[src/rtl/sdio_cia_xfer_ctrl_if.sv]
// Bundle of request, upstream byte stream and CIA target handshake signals
// for sdio_cia_xfer_ctrl. Signal names keep the bridge's point of view:
// i_* are driven into the bridge, o_* are driven by it.
//   slave  : the transfer controller itself
//   master : whatever sits around it (command layer plus register target)
interface sdio_cia_xfer_ctrl_if;

    // request from the command layer
    logic        i_cmd_stb;
    logic        i_write_flag;
    logic        i_inc_addr;
    logic [17:0] i_address;
    logic [17:0] i_data_count;
    logic        i_abort;

    // upstream write byte stream
    logic        i_wr_stb;
    logic [7:0]  i_wr_data;
    logic        o_wr_ready;

    // upstream read byte stream
    logic        o_rd_valid;
    logic [7:0]  o_rd_data;
    logic        i_rd_ready;

    // status
    logic        o_busy;
    logic        o_done;
    logic        o_error;

    // CIA register target side
    logic        o_activate;
    logic        o_write_flag;
    logic        o_inc_addr;
    logic [17:0] o_address;
    logic [17:0] o_data_count;
    logic        o_target_ready;
    logic        i_target_ready;
    logic        i_target_finished;
    logic        o_data_stb;
    logic [7:0]  o_data;
    logic        i_data_stb;
    logic [7:0]  i_data;

    modport slave (
        input  i_cmd_stb, i_write_flag, i_inc_addr, i_address, i_data_count, i_abort,
        input  i_wr_stb, i_wr_data,
        output o_wr_ready,
        output o_rd_valid, o_rd_data,
        input  i_rd_ready,
        output o_busy, o_done, o_error,
        output o_activate, o_write_flag, o_inc_addr, o_address, o_data_count,
        output o_target_ready,
        input  i_target_ready, i_target_finished,
        output o_data_stb, o_data,
        input  i_data_stb, i_data
    );

    modport master (
        output i_cmd_stb, i_write_flag, i_inc_addr, i_address, i_data_count, i_abort,
        output i_wr_stb, i_wr_data,
        input  o_wr_ready,
        input  o_rd_valid, o_rd_data,
        output i_rd_ready,
        input  o_busy, o_done, o_error,
        input  o_activate, o_write_flag, o_inc_addr, o_address, o_data_count,
        input  o_target_ready,
        output i_target_ready, i_target_finished,
        input  o_data_stb, o_data,
        output i_data_stb, i_data
    );

endinterface

[src/rtl/sdio_cia_xfer_ctrl.sv]
// Byte-transfer sequencer between the SDIO command/data layer and one CIA
// register target (CIS, CCCR or FBR). A CMD52/CMD53 request is latched in
// IDLE, then bytes move one at a time through a one-entry write buffer
// (upstream -> target) or a one-entry read buffer (target -> upstream)
// while the remaining count and current address are tracked.
//
// Optional feature: define SDIO_CIA_TIMEOUT_EN to build a progress watchdog
// that aborts the transfer and raises o_error after TIMEOUT_CYCLES cycles
// without a byte moving or the state changing. Without the macro o_error
// is constant 0 and TIMEOUT_CYCLES has no effect.
//
// state    | meaning
// ---------+-----------------------------------------------------------
// IDLE     | waiting for i_cmd_stb
// ACTIVATE | first cycle of o_activate, target sees the latched request
// XFER     | bytes moving; ends when the count runs out or target finishes
// WAIT_FIN | all bytes moved, waiting for i_target_finished
// DONE     | one-cycle o_done pulse
module sdio_cia_xfer_ctrl #(
    parameter int TIMEOUT_CYCLES = 1024
) (
    input  logic                 clk,
    input  logic                 rst,
    sdio_cia_xfer_ctrl_if.slave  bus
);

    typedef enum logic [2:0] {
        ST_IDLE     = 3'd0,
        ST_ACTIVATE = 3'd1,
        ST_XFER     = 3'd2,
        ST_WAIT_FIN = 3'd3,
        ST_DONE     = 3'd4
    } state_t;

    state_t      state;
    state_t      state_next_nom;
    state_t      state_next;

    logic        write_flag_q;
    logic        inc_addr_q;
    logic [17:0] address_q;
    logic [17:0] data_count_q;
    logic [17:0] remaining;
    logic [17:0] req_count;

    logic        wr_full;
    logic [7:0]  wr_buf;
    logic        rd_valid;
    logic [7:0]  rd_data;

    logic        cmd_accept;
    logic        in_xfer;
    logic        wr_ready_int;
    logic        tgt_ready_int;
    logic        wr_cap;
    logic        wr_push;
    logic        rd_load;
    logic        byte_evt;
    logic        last_byte;
    logic        timeout_hit;
    logic        abort_evt;

    // A zero byte count is the SDIO encoding for a full 512-byte block.
    assign req_count     = (bus.i_data_count == 18'd0) ? 18'd512 : bus.i_data_count;

    assign cmd_accept    = (state == ST_IDLE) && bus.i_cmd_stb;
    assign in_xfer       = (state == ST_XFER);

    // Handshake terms. A user abort blocks every byte movement in its cycle.
    assign wr_ready_int  = in_xfer && write_flag_q && !wr_full;
    assign tgt_ready_int = in_xfer && !write_flag_q && (!rd_valid || bus.i_rd_ready);
    assign wr_cap        = wr_ready_int && bus.i_wr_stb && !bus.i_abort;
    assign wr_push       = in_xfer && write_flag_q && wr_full && bus.i_target_ready && !bus.i_abort;
    assign rd_load       = tgt_ready_int && bus.i_data_stb && !bus.i_abort;
    assign byte_evt      = wr_push || rd_load;
    assign last_byte     = byte_evt && (remaining == 18'd1);

    assign abort_evt     = (state != ST_IDLE) && (bus.i_abort || timeout_hit);

    // State register.
    always_ff @(posedge clk) begin
        if (!rst) begin
            state <= ST_IDLE;
        end else begin
            state <= state_next;
        end
    end

    // Next state ignoring the watchdog; the watchdog decides on this value,
    // so the timeout override is applied separately below.
    always_comb begin
        state_next_nom = state;
        case (state)
            ST_IDLE: begin
                if (bus.i_cmd_stb) begin
                    state_next_nom = ST_ACTIVATE;
                end
            end
            ST_ACTIVATE: begin
                state_next_nom = ST_XFER;
            end
            ST_XFER: begin
                if (bus.i_target_finished) begin
                    state_next_nom = ST_DONE;
                end else if (last_byte) begin
                    state_next_nom = ST_WAIT_FIN;
                end
            end
            ST_WAIT_FIN: begin
                if (bus.i_target_finished) begin
                    state_next_nom = ST_DONE;
                end
            end
            ST_DONE: begin
                state_next_nom = ST_IDLE;
            end
            default: begin
                state_next_nom = ST_IDLE;
            end
        endcase
        if ((state != ST_IDLE) && bus.i_abort) begin
            state_next_nom = ST_IDLE;
        end
    end

    assign state_next = timeout_hit ? ST_IDLE : state_next_nom;

    // State-decoded outputs and target/upstream handshakes.
    always_comb begin
        bus.o_busy         = (state != ST_IDLE);
        bus.o_activate     = 1'b0;
        bus.o_done         = 1'b0;
        bus.o_wr_ready     = wr_ready_int;
        bus.o_target_ready = tgt_ready_int;
        bus.o_data_stb     = wr_push;
        case (state)
            ST_ACTIVATE, ST_XFER, ST_WAIT_FIN: bus.o_activate = 1'b1;
            // the watchdog never runs in DONE, so only a user abort suppresses the pulse
            ST_DONE:                           bus.o_done     = !bus.i_abort;
            default:                           bus.o_activate = 1'b0;
        endcase
    end

    // Request latch plus per-byte count and address tracking.
    always_ff @(posedge clk) begin
        if (!rst) begin
            write_flag_q <= 1'b0;
            inc_addr_q   <= 1'b0;
            address_q    <= 18'd0;
            data_count_q <= 18'd0;
            remaining    <= 18'd0;
        end else if (cmd_accept) begin
            write_flag_q <= bus.i_write_flag;
            inc_addr_q   <= bus.i_inc_addr;
            address_q    <= bus.i_address;
            data_count_q <= req_count;
            remaining    <= req_count;
        end else if (byte_evt) begin
            remaining <= remaining - 18'd1;
            if (inc_addr_q) begin
                address_q <= address_q + 18'd1;
            end
        end
    end

    // One-entry write buffer: filled from upstream, drained by o_data_stb.
    always_ff @(posedge clk) begin
        if (!rst) begin
            wr_full <= 1'b0;
            wr_buf  <= 8'h00;
        end else if (abort_evt) begin
            wr_full <= 1'b0;
        end else if (wr_cap) begin
            wr_full <= 1'b1;
            wr_buf  <= bus.i_wr_data;
        end else if (wr_push) begin
            wr_full <= 1'b0;
        end
    end

    // One-entry read buffer: a load in the same cycle as an accept keeps it valid,
    // and a pending byte survives into DONE/IDLE until upstream takes it.
    always_ff @(posedge clk) begin
        if (!rst) begin
            rd_valid <= 1'b0;
            rd_data  <= 8'h00;
        end else if (abort_evt) begin
            rd_valid <= 1'b0;
        end else if (rd_load) begin
            rd_valid <= 1'b1;
            rd_data  <= bus.i_data;
        end else if (bus.i_rd_ready) begin
            rd_valid <= 1'b0;
        end
    end

    assign bus.o_write_flag = write_flag_q;
    assign bus.o_inc_addr   = inc_addr_q;
    assign bus.o_address    = address_q;
    assign bus.o_data_count = data_count_q;
    assign bus.o_data       = wr_buf;
    assign bus.o_rd_valid   = rd_valid;
    assign bus.o_rd_data    = rd_data;

`ifdef SDIO_CIA_TIMEOUT_EN
    localparam int WD_W = $clog2(TIMEOUT_CYCLES + 1);
    localparam logic [WD_W-1:0] WD_LOAD = WD_W'(TIMEOUT_CYCLES - 1);

    logic [WD_W-1:0] wd_cnt;
    logic            wd_active;
    logic            progress;
    logic            error_q;

    assign wd_active   = (state == ST_ACTIVATE) || (state == ST_XFER) || (state == ST_WAIT_FIN);
    assign progress    = byte_evt || (state_next_nom != state);
    // Terminal count reached on a cycle that again shows no progress.
    assign timeout_hit = wd_active && !progress && (wd_cnt == '0);

    // Progress watchdog: down-counter reloaded on any byte or state change.
    always_ff @(posedge clk) begin
        if (!rst) begin
            wd_cnt <= WD_LOAD;
        end else if (!wd_active || progress) begin
            wd_cnt <= WD_LOAD;
        end else if (wd_cnt != '0) begin
            wd_cnt <= wd_cnt - 1'b1;
        end
    end

    // Sticky timeout flag, cleared when the next request is accepted.
    always_ff @(posedge clk) begin
        if (!rst) begin
            error_q <= 1'b0;
        end else if (cmd_accept) begin
            error_q <= 1'b0;
        end else if (timeout_hit) begin
            error_q <= 1'b1;
        end
    end

    assign bus.o_error = error_q;
`else
    // TIMEOUT_CYCLES only matters when the watchdog is built.
    logic unused_cfg;
    assign unused_cfg  = ^TIMEOUT_CYCLES;
    assign timeout_hit = 1'b0;
    assign bus.o_error = 1'b0;
`endif

endmodule

[src/flat_wrapper.sv]
// flat-port wrapper written by rule: the top's interface ports become plain ports
module sdio_cia_xfer_ctrl_flat 
#(
    parameter int TIMEOUT_CYCLES = 1024
)
  (clk, rst, bus_i_cmd_stb, bus_i_write_flag, bus_i_inc_addr, bus_i_address, bus_i_data_count, bus_i_abort, bus_i_wr_stb, bus_i_wr_data, bus_o_wr_ready, bus_o_rd_valid, bus_o_rd_data, bus_i_rd_ready, bus_o_busy, bus_o_done, bus_o_error, bus_o_activate, bus_o_write_flag, bus_o_inc_addr, bus_o_address, bus_o_data_count, bus_o_target_ready, bus_i_target_ready, bus_i_target_finished, bus_o_data_stb, bus_o_data, bus_i_data_stb, bus_i_data);
  sdio_cia_xfer_ctrl_if bus_i ();
  input  logic clk;
  input  logic rst;
  input wire logic [$bits(bus_i.i_cmd_stb)-1:0] bus_i_cmd_stb;
  input wire logic [$bits(bus_i.i_write_flag)-1:0] bus_i_write_flag;
  input wire logic [$bits(bus_i.i_inc_addr)-1:0] bus_i_inc_addr;
  input wire logic [$bits(bus_i.i_address)-1:0] bus_i_address;
  input wire logic [$bits(bus_i.i_data_count)-1:0] bus_i_data_count;
  input wire logic [$bits(bus_i.i_abort)-1:0] bus_i_abort;
  input wire logic [$bits(bus_i.i_wr_stb)-1:0] bus_i_wr_stb;
  input wire logic [$bits(bus_i.i_wr_data)-1:0] bus_i_wr_data;
  output wire logic [$bits(bus_i.o_wr_ready)-1:0] bus_o_wr_ready;
  output wire logic [$bits(bus_i.o_rd_valid)-1:0] bus_o_rd_valid;
  output wire logic [$bits(bus_i.o_rd_data)-1:0] bus_o_rd_data;
  input wire logic [$bits(bus_i.i_rd_ready)-1:0] bus_i_rd_ready;
  output wire logic [$bits(bus_i.o_busy)-1:0] bus_o_busy;
  output wire logic [$bits(bus_i.o_done)-1:0] bus_o_done;
  output wire logic [$bits(bus_i.o_error)-1:0] bus_o_error;
  output wire logic [$bits(bus_i.o_activate)-1:0] bus_o_activate;
  output wire logic [$bits(bus_i.o_write_flag)-1:0] bus_o_write_flag;
  output wire logic [$bits(bus_i.o_inc_addr)-1:0] bus_o_inc_addr;
  output wire logic [$bits(bus_i.o_address)-1:0] bus_o_address;
  output wire logic [$bits(bus_i.o_data_count)-1:0] bus_o_data_count;
  output wire logic [$bits(bus_i.o_target_ready)-1:0] bus_o_target_ready;
  input wire logic [$bits(bus_i.i_target_ready)-1:0] bus_i_target_ready;
  input wire logic [$bits(bus_i.i_target_finished)-1:0] bus_i_target_finished;
  output wire logic [$bits(bus_i.o_data_stb)-1:0] bus_o_data_stb;
  output wire logic [$bits(bus_i.o_data)-1:0] bus_o_data;
  input wire logic [$bits(bus_i.i_data_stb)-1:0] bus_i_data_stb;
  input wire logic [$bits(bus_i.i_data)-1:0] bus_i_data;
  assign bus_i.i_cmd_stb = bus_i_cmd_stb;
  assign bus_i.i_write_flag = bus_i_write_flag;
  assign bus_i.i_inc_addr = bus_i_inc_addr;
  assign bus_i.i_address = bus_i_address;
  assign bus_i.i_data_count = bus_i_data_count;
  assign bus_i.i_abort = bus_i_abort;
  assign bus_i.i_wr_stb = bus_i_wr_stb;
  assign bus_i.i_wr_data = bus_i_wr_data;
  assign bus_o_wr_ready = bus_i.o_wr_ready;
  assign bus_o_rd_valid = bus_i.o_rd_valid;
  assign bus_o_rd_data = bus_i.o_rd_data;
  assign bus_i.i_rd_ready = bus_i_rd_ready;
  assign bus_o_busy = bus_i.o_busy;
  assign bus_o_done = bus_i.o_done;
  assign bus_o_error = bus_i.o_error;
  assign bus_o_activate = bus_i.o_activate;
  assign bus_o_write_flag = bus_i.o_write_flag;
  assign bus_o_inc_addr = bus_i.o_inc_addr;
  assign bus_o_address = bus_i.o_address;
  assign bus_o_data_count = bus_i.o_data_count;
  assign bus_o_target_ready = bus_i.o_target_ready;
  assign bus_i.i_target_ready = bus_i_target_ready;
  assign bus_i.i_target_finished = bus_i_target_finished;
  assign bus_o_data_stb = bus_i.o_data_stb;
  assign bus_o_data = bus_i.o_data;
  assign bus_i.i_data_stb = bus_i_data_stb;
  assign bus_i.i_data = bus_i_data;
  sdio_cia_xfer_ctrl #(.TIMEOUT_CYCLES(TIMEOUT_CYCLES)) u_core (.clk(clk), .rst(rst), .bus(bus_i));
endmodule
[config.mk]
export PLATFORM = ihp-sg13g2
export DESIGN_NAME = sdio_cia_xfer_ctrl_flat
export DESIGN_NICKNAME = d
export VERILOG_FILES = /design/src/rtl/sdio_cia_xfer_ctrl_if.sv /design/src/rtl/sdio_cia_xfer_ctrl.sv /design/src/flat_wrapper.sv
export SDC_FILE = /design/constraint.sdc
export NUM_CORES = 1
export LEC_CHECK = 0
export ABC_AREA = 1
export BUFFER_PORTS_ARGS = -buffer_cell sg13g2_buf_2
export CAP_MARGIN = 10
export CORE_UTILIZATION = 48
export CTS_CLUSTER_SIZE = 5
export DETAILED_ROUTE_END_ITERATION = 7
export PLACE_DENSITY = 0.79
export SETUP_SLACK_MARGIN = 0.3
export SLEW_MARGIN = 40
export SYNTH_ARGS = -nofsm -noshare
export SYNTH_HDL_FRONTEND = slang
export SYNTH_SLANG_ARGS = --single-unit
[constraint.sdc]
create_clock -name clk -period 1.5 [get_ports clk]
set_input_delay 0 -clock clk [delete_from_list [all_inputs] [get_ports clk]]
set_output_delay 0 -clock clk [all_outputs]
set_load 0.01 [all_outputs]
==> impl_metrics.py, run 1 <==
metrics = {
    "sta": {
        "holdWs_ps": 89.15,
        "tightestPinTransition_ps": 351.8,
        "setup_tns_ps": -1558,
        "period_minus_slack_ps": 1615,
        "clock_skew_ps": 7.850,
        "fin_ws_ps": -114.9,
        "hold_viol": 0,
        "slew_headroom_pct": 85.97,
        "max_freq_ghz": 0.6192,
        "drv_fanout": 1,
        "rsz0062_at_grt": "true",
        "final-setup-viol-count": 28,
        "drv_slew": 0,
        "post-route-period-util_pct": 107.7,
    },
    "finish": {
        "antenna_cells": 0,
        "final_cells": 880,
        "nets": 933,
        "final_common_cell": "buf_2",
        "postLayoutCoreUtil_pct": 83.33,
        "mostFrequentLayoutCells": "146 x buf_2, 90 x buf_1, 77 x tiehi",
        "area_growth_pct": 70.01,
        "drive_gt1_share_pct": 33.75,
    },
    "setup_path": {
        "crit_path_top_delay_cell": "nor3_2",
        "cp-start-kind": "register",
        "worst-path-buf-inv": 1,
        "path_class": "reg2reg",
        "arrival_ps": 1820,
        "slowest_delay_ps": 210,
        "cp_max_fo": 4,
        "cpMostUsedCell": "nor3_2",
        "crit_required_ps": 1700,
        "cp_cell_sequence": "nand3_1 -> nor3_2 -> nand4_1 -> nor3_2 -> nand4_1 -> nor3_2 -> buf_1 -> xnor2_1 -> a21o_1 -> a21oi_1",
        "end_kind": "register",
        "crit_family": "simple AND/OR/NAND/NOR gates",
    },
    "global_routing": {
        "antenna_found_initial": 0,
        "use_metal4_pct": 0.2749,
        "grtUsageTotal_pct": 10.78,
        "grtUsagemetal2_pct": 30.73,
        "grt_busiest_layer": "Metal2",
        "grt_max_degree": 17,
        "grt_pass1_wl_mm": 30.65,
        "grt_pass1_vias": 4621,
        "use_metal3_pct": 14.08,
        "grt.overflow.total": 0,
    },
    "job": {
        "maxCapViolCount": 0,
    },
    "power": {
        "p_per_area_nw_per_um2": 676.7,
        "power_frac_clock_pct": 17.8,
        "combPwrFrac_pct": 40.4,
        "ir_drop_v": 0.02455,
        "p_leak_nw": 291.4,
        "switchingPower_w": 0.002456,
        "swShare_pct": 29.30,
        "intPower_w": 0.005925,
        "p_seq_share_pct": 41.8,
    },
    "status": {
        "violations": "max-fanout violations, negative setup slack",
        "status": "complete, but fails checks",
    },
    "cts": {
        "cts_buffers": 17,
        "cts_tree": "done",
        "cts_num_sinks": 77,
        "clock_latency_ps": 330,
        "cts_root_buf": "buf_4",
        "clk_pin_slew_ps": 40,
        "cts_max_level": 4,
        "cts_buffer_depth": 2,
    },
    "route": {
        "wl_per_cell_um": 26.05,
        "via_per_inst": 5.751,
        "vias": 5061,
        "routed_wl_mm": 22.93,
        "final_antenna_net_count": 0,
        "drt_pass1_iterations": 4,
        "drtIter0Drc": 427,
        "drc": 0,
    },
    "floorplan": {
        "die-area_sq_um": 25030,
        "initial_utilization_pct": 49.01,
        "die_y_um": 158.2,
        "tap-cell-count": 0,
        "core_sq_um": 14860,
        "pin_count": 125,
        "row_count": 32,
        "die_w_um": 158.2,
    },
    "synthesis": {
        "synth_seq_cells": 77,
        "ys.flop_type": "dfrbpq_1",
        "yosysWarnings": 1,
        "syn_avg_cell_area_sq_um": 15.05,
        "synth_cells": 484,
        "netlist_area_sq_um": 7285,
        "yosysSeqAreaShare_pct": 51.78,
        "yosysUniqueCellTypes": 32,
    },
    "place": {
        "io_buffers": 123,
        "gp_congestion": 0.5018,
        "dpl.cell_count": 709,
        "hpwl_mm": 13.32,
    },
    "min_path": {
        "hold_class": "in2reg",
    },
}
-- state kept, by name (all words and copies together), names as in the netlist, 3 cells and up --
name,cells
u_core.bus.o_rd_data,8
u_core.remaining,18
u_core.bus.o_data,8
u_core.state,3
u_core.bus.o_data_count,18
u_core.bus.o_address,18
-- path summary, 6_finish.rpt --
kind                            slack [ps]                       end                    start  cells past startpoint
worst max-delay path                  -110  u_core.bus.o_address[15]  u_core.bus.o_address[1]                     10
worst min-delay path                    90            u_core.wr_full       bus_i_target_ready                      5
worst max register to register        -110  u_core.bus.o_address[15]  u_core.bus.o_address[1]                     10
worst min register to register         290   u_core.bus.o_rd_data[3]  u_core.bus.o_rd_data[3]                      2
-- what timing repair did --
| action | 4_1_cts | 5_1_grt |
|---|---|---|
| cloned | 0 | 0 |
| endpoints found under the hold margin | 77 | 0 |
| hold buffers | 58 | 0 |
| endpoints found under the setup margin | 73 | 75 |
| setup buffers | 45 | 39 |
| resized for setup | 86 | 103 |
| pin swaps | 24 | 40 |
-- area by class of cell --
cell class	instances	area, sq um
timing repair buffer	319	3923
sequential	77	3783
multi-input combinational	313	3239
fill	469	2478
tie	78	566.1
clock buffer	26	457.2
inverter	64	401.0
clock inverter	3	16.33
-- cell families after synthesis --
group | synth area share, %
and+or+nand+nor | 18.43
AOI/OAI and AO/OA | 19.27
buffers and inverters | 8.120
DFF | 51.78
xor gates and xnor gates | 2.192
other | 0.1993
-- routing by layer --
metal | wire (um) | part of all wire, %
Metal5 | 28 | 0.12
Metal4 | 1984 | 8.7
Metal3 | 8094 | 35
Metal2 | 12820 | 56
-- per-stage QoR --
stage,power (W),setup WS [ps],instance area (sq um)
finish,0.008381,-114.9,12390
global route,0.008729,-244.8,12390
CTS,0.007447,-43.31,11410
detailed placement,0.005358,-99.49,9150
global placement,0.005290,25.65,9150
floorplan,0.004705,-10.95,7931
-- power by group through the flow --
stage | clock, W | combinational, W | sequential, W
4_1_cts | 0.00149 | 0.00247 | 0.00348
2_1_floorplan | 0 | 0.00119 | 0.00352
3_5_place_dp | 0 | 0.00184 | 0.00352
3_3_place_gp | 0 | 0.00179 | 0.00350
6_report | 0.00149 | 0.00338 | 0.00350
5_1_grt | 0.00159 | 0.00361 | 0.00353
-- tightest hold or removal path, cell delays in order --
cell,delay (ps)
buf_2,60
nand4_1,60
buf_1,100
nand2_1,60
a21oi_1,80
-- cell usage after synthesis (all sizes together) (9+ instances only) --
master   n  share of area [%]
a22oi   11                1.6
inv     64                4.8
nand3   10                1.2
buf     28                3.3
nor3    15                2.4
a221oi  12                2.4
nor2b    9                1.2
a21oi   77                9.7
nor2    28                2.8
nand2b  12                1.5
dfrbpq  77                 52
nand2   66                6.6
o21ai   42                5.2
No activity file was read; power rests on OpenSTA's default activity.
==> run 2, diff against run 1 <==
Settings changed: GPL_TIMING_DRIVEN set to 0.
==> run 2 against run 1 <==
Against the previous run:
- the flow still finishes with violations (max-fanout violations, negative setup slack)
- first-iteration DRC count increased by 90%
- clock-buffer cell count grew 1
- sequential power about the same
- die area did not move
- flip-flop and latch count is the same
- clock skew fell by 1.1 ps
- largest power group is now combinational logic
- final cell count is 3.2% higher
- final area up 9.6%
- global-route usage increased by 1.1 points
- highest routed layer unchanged
- utilization rose by 8.0 points
- maximum frequency shrank 22%
==> impl_metrics.py, run 2 (same netlist as run 1, synthesis figures left out) <==
metrics = {
    "status": {
        "status": "complete, but fails checks",
        "violations": "max-fanout violations, negative setup slack",
    },
    "power": {
        "p_leak_nw": 264.9,
        "ir_drop_v": 0.008939,
        "p_per_area_nw_per_um2": 707.8,
    },
    "sta": {
        "rsz0062_at_grt": "true",
        "drv_fanout": 1,
        "hold_viol": 0,
        "holdWs_ps": 125.2,
        "clock_skew_ps": 6.783,
        "tightestPinTransition_ps": 352.6,
        "slew_headroom_pct": 85.94,
        "fin_ws_ps": -560.8,
        "post-route-period-util_pct": 137.4,
        "max_freq_ghz": 0.4852,
        "period_minus_slack_ps": 2061,
        "final-setup-viol-count": 40,
        "drv_slew": 0,
    },
    "global_routing": {
        "grt_pass1_vias": 4817,
        "grtUsageTotal_pct": 11.92,
        "grt.overflow.total": 0,
        "antenna_found_initial": 0,
        "grt_pass1_wl_mm": 33.72,
        "grt_max_degree": 17,
    },
    "finish": {
        "final_area_sq_um": 13570,
        "drive_gt1_share_pct": 36.01,
        "mostFrequentLayoutCells": "139 x buf_2, 97 x buf_1, 77 x tiehi",
        "antenna_cells": 0,
        "final_common_cell": "buf_2",
        "nets": 960,
        "area_growth_pct": 86.30,
    },
    "place": {
        "io_buffers": 122,
        "hpwl_mm": 14.46,
        "gp_congestion": 0.5039,
        "place_area_sq_um": 9219,
    },
    "cts": {
        "clk_pin_slew_ps": 40,
        "cts_num_sinks": 77,
        "cts_buffer_depth": 2,
        "cts_tree": "done",
        "cts_buffers": 17,
        "cts_root_buf": "buf_4",
        "cts_max_level": 4,
        "clock_latency_ps": 350,
    },
    "job": {
        "maxCapViolCount": 0,
    },
    "route": {
        "via_per_inst": 6.562,
        "drt_pass1_iterations": 5,
        "wl_per_cell_um": 34.87,
        "drtIter0Drc": 810,
        "vias": 5958,
        "drc": 0,
        "routed_wl_mm": 31.66,
        "final_antenna_net_count": 0,
    },
    "setup_path": {
        "end_kind": "register",
        "r2r_slack_ps": -560,
        "crit_family": "simple AND/OR/NAND/NOR gates",
        "arrival_ps": 2280,
        "slowest_delay_ps": 220,
        "crit_required_ps": 1720,
        "cp-start-kind": "register",
        "cp_cell_sequence": "nand3_1 -> nor3_2 -> nand4_1 -> buf_2 -> nor3_2 -> nand4_1 -> buf_2 -> nor3_2 -> buf_8 -> nand3_1 -> nand2_1 -> nand3_1 -> nand2_1 -> a21oi_1",
        "worst-path-buf-inv": 3,
        "cp_max_fo": 5,
        "path_class": "reg2reg",
        "crit_path_top_delay_cell": "dfrbpq_2",
    },
    "floorplan": {
        "tap-cell-count": 0,
        "row_count": 32,
        "die_w_um": 158.2,
        "die-area_sq_um": 25030,
        "initial_utilization_pct": 49.01,
        "pin_count": 125,
        "die_y_um": 158.2,
        "core_sq_um": 14860,
    },
    "min_path": {
        "hold_class": "in2reg",
    },
}
-- run 2: through the flow --
stage | utilization, % | total power, W | worst slack (ps) | setup TNS [ps] | std cells
floorplan | - | 0.004705 | -10.95 | -10.95 | 560
global placement | 60.80 | 0.005306 | -252.4 | -2434 | 682
detailed placement | 62.02 | 0.005469 | -524.2 | -18800 | 707
CTS | 79.28 | 0.007775 | -171.3 | -2076 | 866
global route | 91.31 | 0.009901 | -670.6 | -14590 | 908
finish | 91.31 | 0.009606 | -560.8 | -11390 | 908
-- run 2: report_power, final --
group,switching [W],total (W),internal [W]
sequential,0.000228,0.00353,0.00330
combinational,0.00210,0.00450,0.00240
clock,0.000685,0.00157,0.000887
-- run 2: worst min-delay path: cells and delay by family --
kind | cells | cell delay, ps
buf+inv | 2 | 140
compound gates | 2 | 270
-- run 2: timing repair --
item / in CTS / in global routing
hold endpoints to repair: 76 / 0
setup buffers: 68 / 42
gates resized for setup: 93 / 168
pin swaps: 27 / 55
setup endpoints to repair: 74 / 77
hold buffers: 61 / 0
-- run 2: final cells by class --
class / count / area, sq um
buffer: 28 / 660.4
clock buffer: 27 / 464.5
clock inverter: 3 / 16.33
fill: 315 / 1292
inverter: 64 / 402.8
multi-input combinational: 313 / 3324
sequential: 77 / 3783
tie: 78 / 566.1
timing repair buffer: 318 / 4355
-- run 2: per-layer routing --
metal   track usage (%)  routed length, um  vias to the layer above
Metal1                -                  -                     2449
Metal2            32.31              15440                     2837
Metal3            16.91              11320                      661
Metal4           0.2566               4843                       11
Metal5                0                 58                        -
-- run 2: worst paths after layout --
kind                                                  from                          to  cells after the start
worst min register to register  u_core.bus.o_data_count[4]  u_core.bus.o_data_count[4]                      2
worst max-delay path               u_core.bus.o_address[2]    u_core.bus.o_address[17]                     14
worst min-delay path                           bus_i_abort       u_core.bus.o_rd_valid                      4
worst max register to register     u_core.bus.o_address[2]    u_core.bus.o_address[17]                     14
==> run 3, diff against run 2 <==
Clock period 1.5 ns to 1.83 ns, I/O delays scaled along.
==> run 3 against run 2 <==
Against the previous run:
- the flow finishes with violations (max-fanout violations)
- clock skew fell by 1.6 ps
- via count shrank 18%
- sequential power decreased by 19%
- flip-flop and latch count unchanged
- combinational power fell by 45%
- highest routed layer unchanged
==> impl_metrics.py, run 3 (same netlist as run 1, synthesis figures left out) <==
metrics = {
    "status": {
        "status": "complete, but fails checks",
        "violations": "max-fanout violations",
    },
    "power": {
        "ir_drop_v": 0.006764,
        "combPwrFrac_pct": 38.2,
        "intPower_w": 0.004575,
        "swShare_pct": 28.96,
        "power_frac_clock_pct": 17.4,
        "switchingPower_w": 0.001865,
        "p_leak_nw": 311.6,
        "p_per_area_nw_per_um2": 551.2,
        "p_seq_share_pct": 44.4,
    },
    "sta": {
        "period_minus_slack_ps": 1759,
        "tightestPinTransition_ps": 289.6,
        "slew_headroom_pct": 88.45,
        "fin_ws_ps": 71.48,
        "post-route-period-util_pct": 96.09,
        "drv_fanout": 1,
        "final-setup-viol-count": 0,
        "max_freq_ghz": 0.5687,
        "clock_skew_ps": 5.185,
        "rsz0062_at_grt": "true",
        "holdWs_ps": 82.83,
        "hold_viol": 0,
        "drv_slew": 0,
    },
    "place": {
        "io_buffers": 122,
        "dpl.cell_count": 707,
        "gp_congestion": 0.5036,
        "pre_cts_slack_ps": -452.0,
        "hpwl_mm": 14.73,
    },
    "finish": {
        "nets": 915,
        "multi_input_area_sq_um": 3028,
        "ff_latch_area_sq_um": 3781,
        "postLayoutCoreUtil_pct": 78.60,
        "mostFrequentLayoutCells": "138 x buf_2, 77 x tiehi, 72 x dfrbpq_1",
        "drive_gt1_share_pct": 27.78,
        "final_cells": 853,
        "final_common_cell": "buf_2",
        "antenna_cells": 0,
        "area_growth_pct": 60.37,
        "nFillCells": 561,
    },
    "min_path": {
        "hp-start": "bus_i_data_stb",
        "hold_class": "in2reg",
    },
    "floorplan": {
        "tap-cell-count": 0,
        "pin_count": 125,
        "die_y_um": 158.2,
        "core_sq_um": 14860,
        "die_w_um": 158.2,
        "die-area_sq_um": 25030,
        "row_count": 32,
        "initial_utilization_pct": 49.01,
    },
    "cts": {
        "cts_root_buf": "buf_4",
        "clock_latency_ps": 340,
        "cts_num_sinks": 77,
        "cts_max_level": 4,
        "cts_buffer_depth": 2,
        "cts_tree": "done",
        "cts_buffers": 17,
        "clk_pin_slew_ps": 40,
    },
    "route": {
        "routed_wl_mm": 22.25,
        "drt-metal2-wl_mm": 11.83,
        "drc": 0,
        "wl_metal3_mm": 8.569,
        "vias": 4913,
        "final_antenna_net_count": 0,
        "wl_per_cell_um": 26.09,
        "drt_pass1_iterations": 5,
        "via_per_inst": 5.760,
        "metal4_wirelength_mm": 1.804,
        "drtIter0Drc": 340,
    },
    "setup_path": {
        "end_kind": "register",
        "cp_max_fo": 5,
        "crit_path_top_delay_cell": "dfrbpq_2",
        "arrival_ps": 1970,
        "cpMostUsedCell": "nor3_2",
        "r2r_start": "u_core.bus.o_address[2]",
        "crit_required_ps": 2040,
        "cp_cell_sequence": "nand3_1 -> nor3_2 -> nand4_1 -> buf_4 -> nor3_2 -> nand4_1 -> buf_2 -> nor3_2 -> buf_1 -> xnor2_1 -> a21o_1 -> a21oi_1",
        "slowest_delay_ps": 200,
        "path_class": "reg2reg",
        "crit_path_start": "u_core.bus.o_address[2]",
        "cp-start-kind": "register",
    },
    "global_routing": {
        "antenna_found_initial": 0,
        "grt.overflow.total": 0,
        "grtUsageTotal_pct": 11.51,
        "grt_pass1_vias": 4682,
        "grt_pass1_wl_mm": 32.34,
        "grt_max_degree": 17,
    },
    "job": {
        "maxCapViolCount": 0,
    },
}
[run 3: what timing repair did]
item	in CTS	in global routing
pin swaps	21	22
hold buffers	61	0
setup buffers	39	26
endpoints found under the setup margin	59	71
endpoints found under the hold margin	76	0
resized for setup	70	49
[run 3: final timing paths]
kind,slack [ps],to,cells past startpoint
hold / removal,80,u_core.bus.o_rd_data[0],6
setup / recovery,70,u_core.bus.o_address[15],12
setup reg to reg,70,u_core.bus.o_address[15],12
hold reg to reg,290,u_core.bus.o_rd_data[2],2
[run 3: power by group through the flow]
stage          Sequential (W)  Clock (W)  Combinational [W]
2_1_floorplan         0.00288          0           0.000943
3_3_place_gp          0.00286          0            0.00145
3_5_place_dp          0.00287          0            0.00158
4_1_cts               0.00285    0.00113            0.00206
5_1_grt               0.00288    0.00120            0.00264
6_report              0.00286    0.00112            0.00246
[run 3: worst max-delay path: cells and delay by family, from the launching register on]
family	cells	cell delay, ps
compound gates	2	170
simple gates	6	800
flops	1	200
xor+xnor	1	90
buf+inv	3	380
[run 3: final cells by class]
type | instances | area share, %
plain buffers | 28 | 2.516
inverters | 64 | 3.246
tie cells | 78 | 4.845
flip-flops and latches | 77 | 32.37
multi-input cells | 313 | 25.92
clock inverters | 3 | 0.1398
clock buffers | 17 | 3.355
repair buffers | 273 | 27.61
[run 3: through the flow]
stage | TNS [ps] | cell area [sq um] | power (W)
2_1_floorplan | 0 | 7873 | 0.003818
3_3_place_gp | 0 | 8979 | 0.004313
3_5_place_dp | -7909 | 9161 | 0.004448
4_1_cts | 0 | 11200 | 0.006033
5_1_grt | -0.2012 | 11680 | 0.006723
6_report | 0 | 11680 | 0.006440
[run 3: per-layer routing]
metal / global-route usage [%] / up-vias / share of wire (%)
Metal4: 0.7147 / 9 / 8.1
Metal3: 16.42 / 320 / 39
Metal1: - / 2346 / -
Metal2: 30.58 / 2238 / 53
Metal5: 0 / - / 0.20
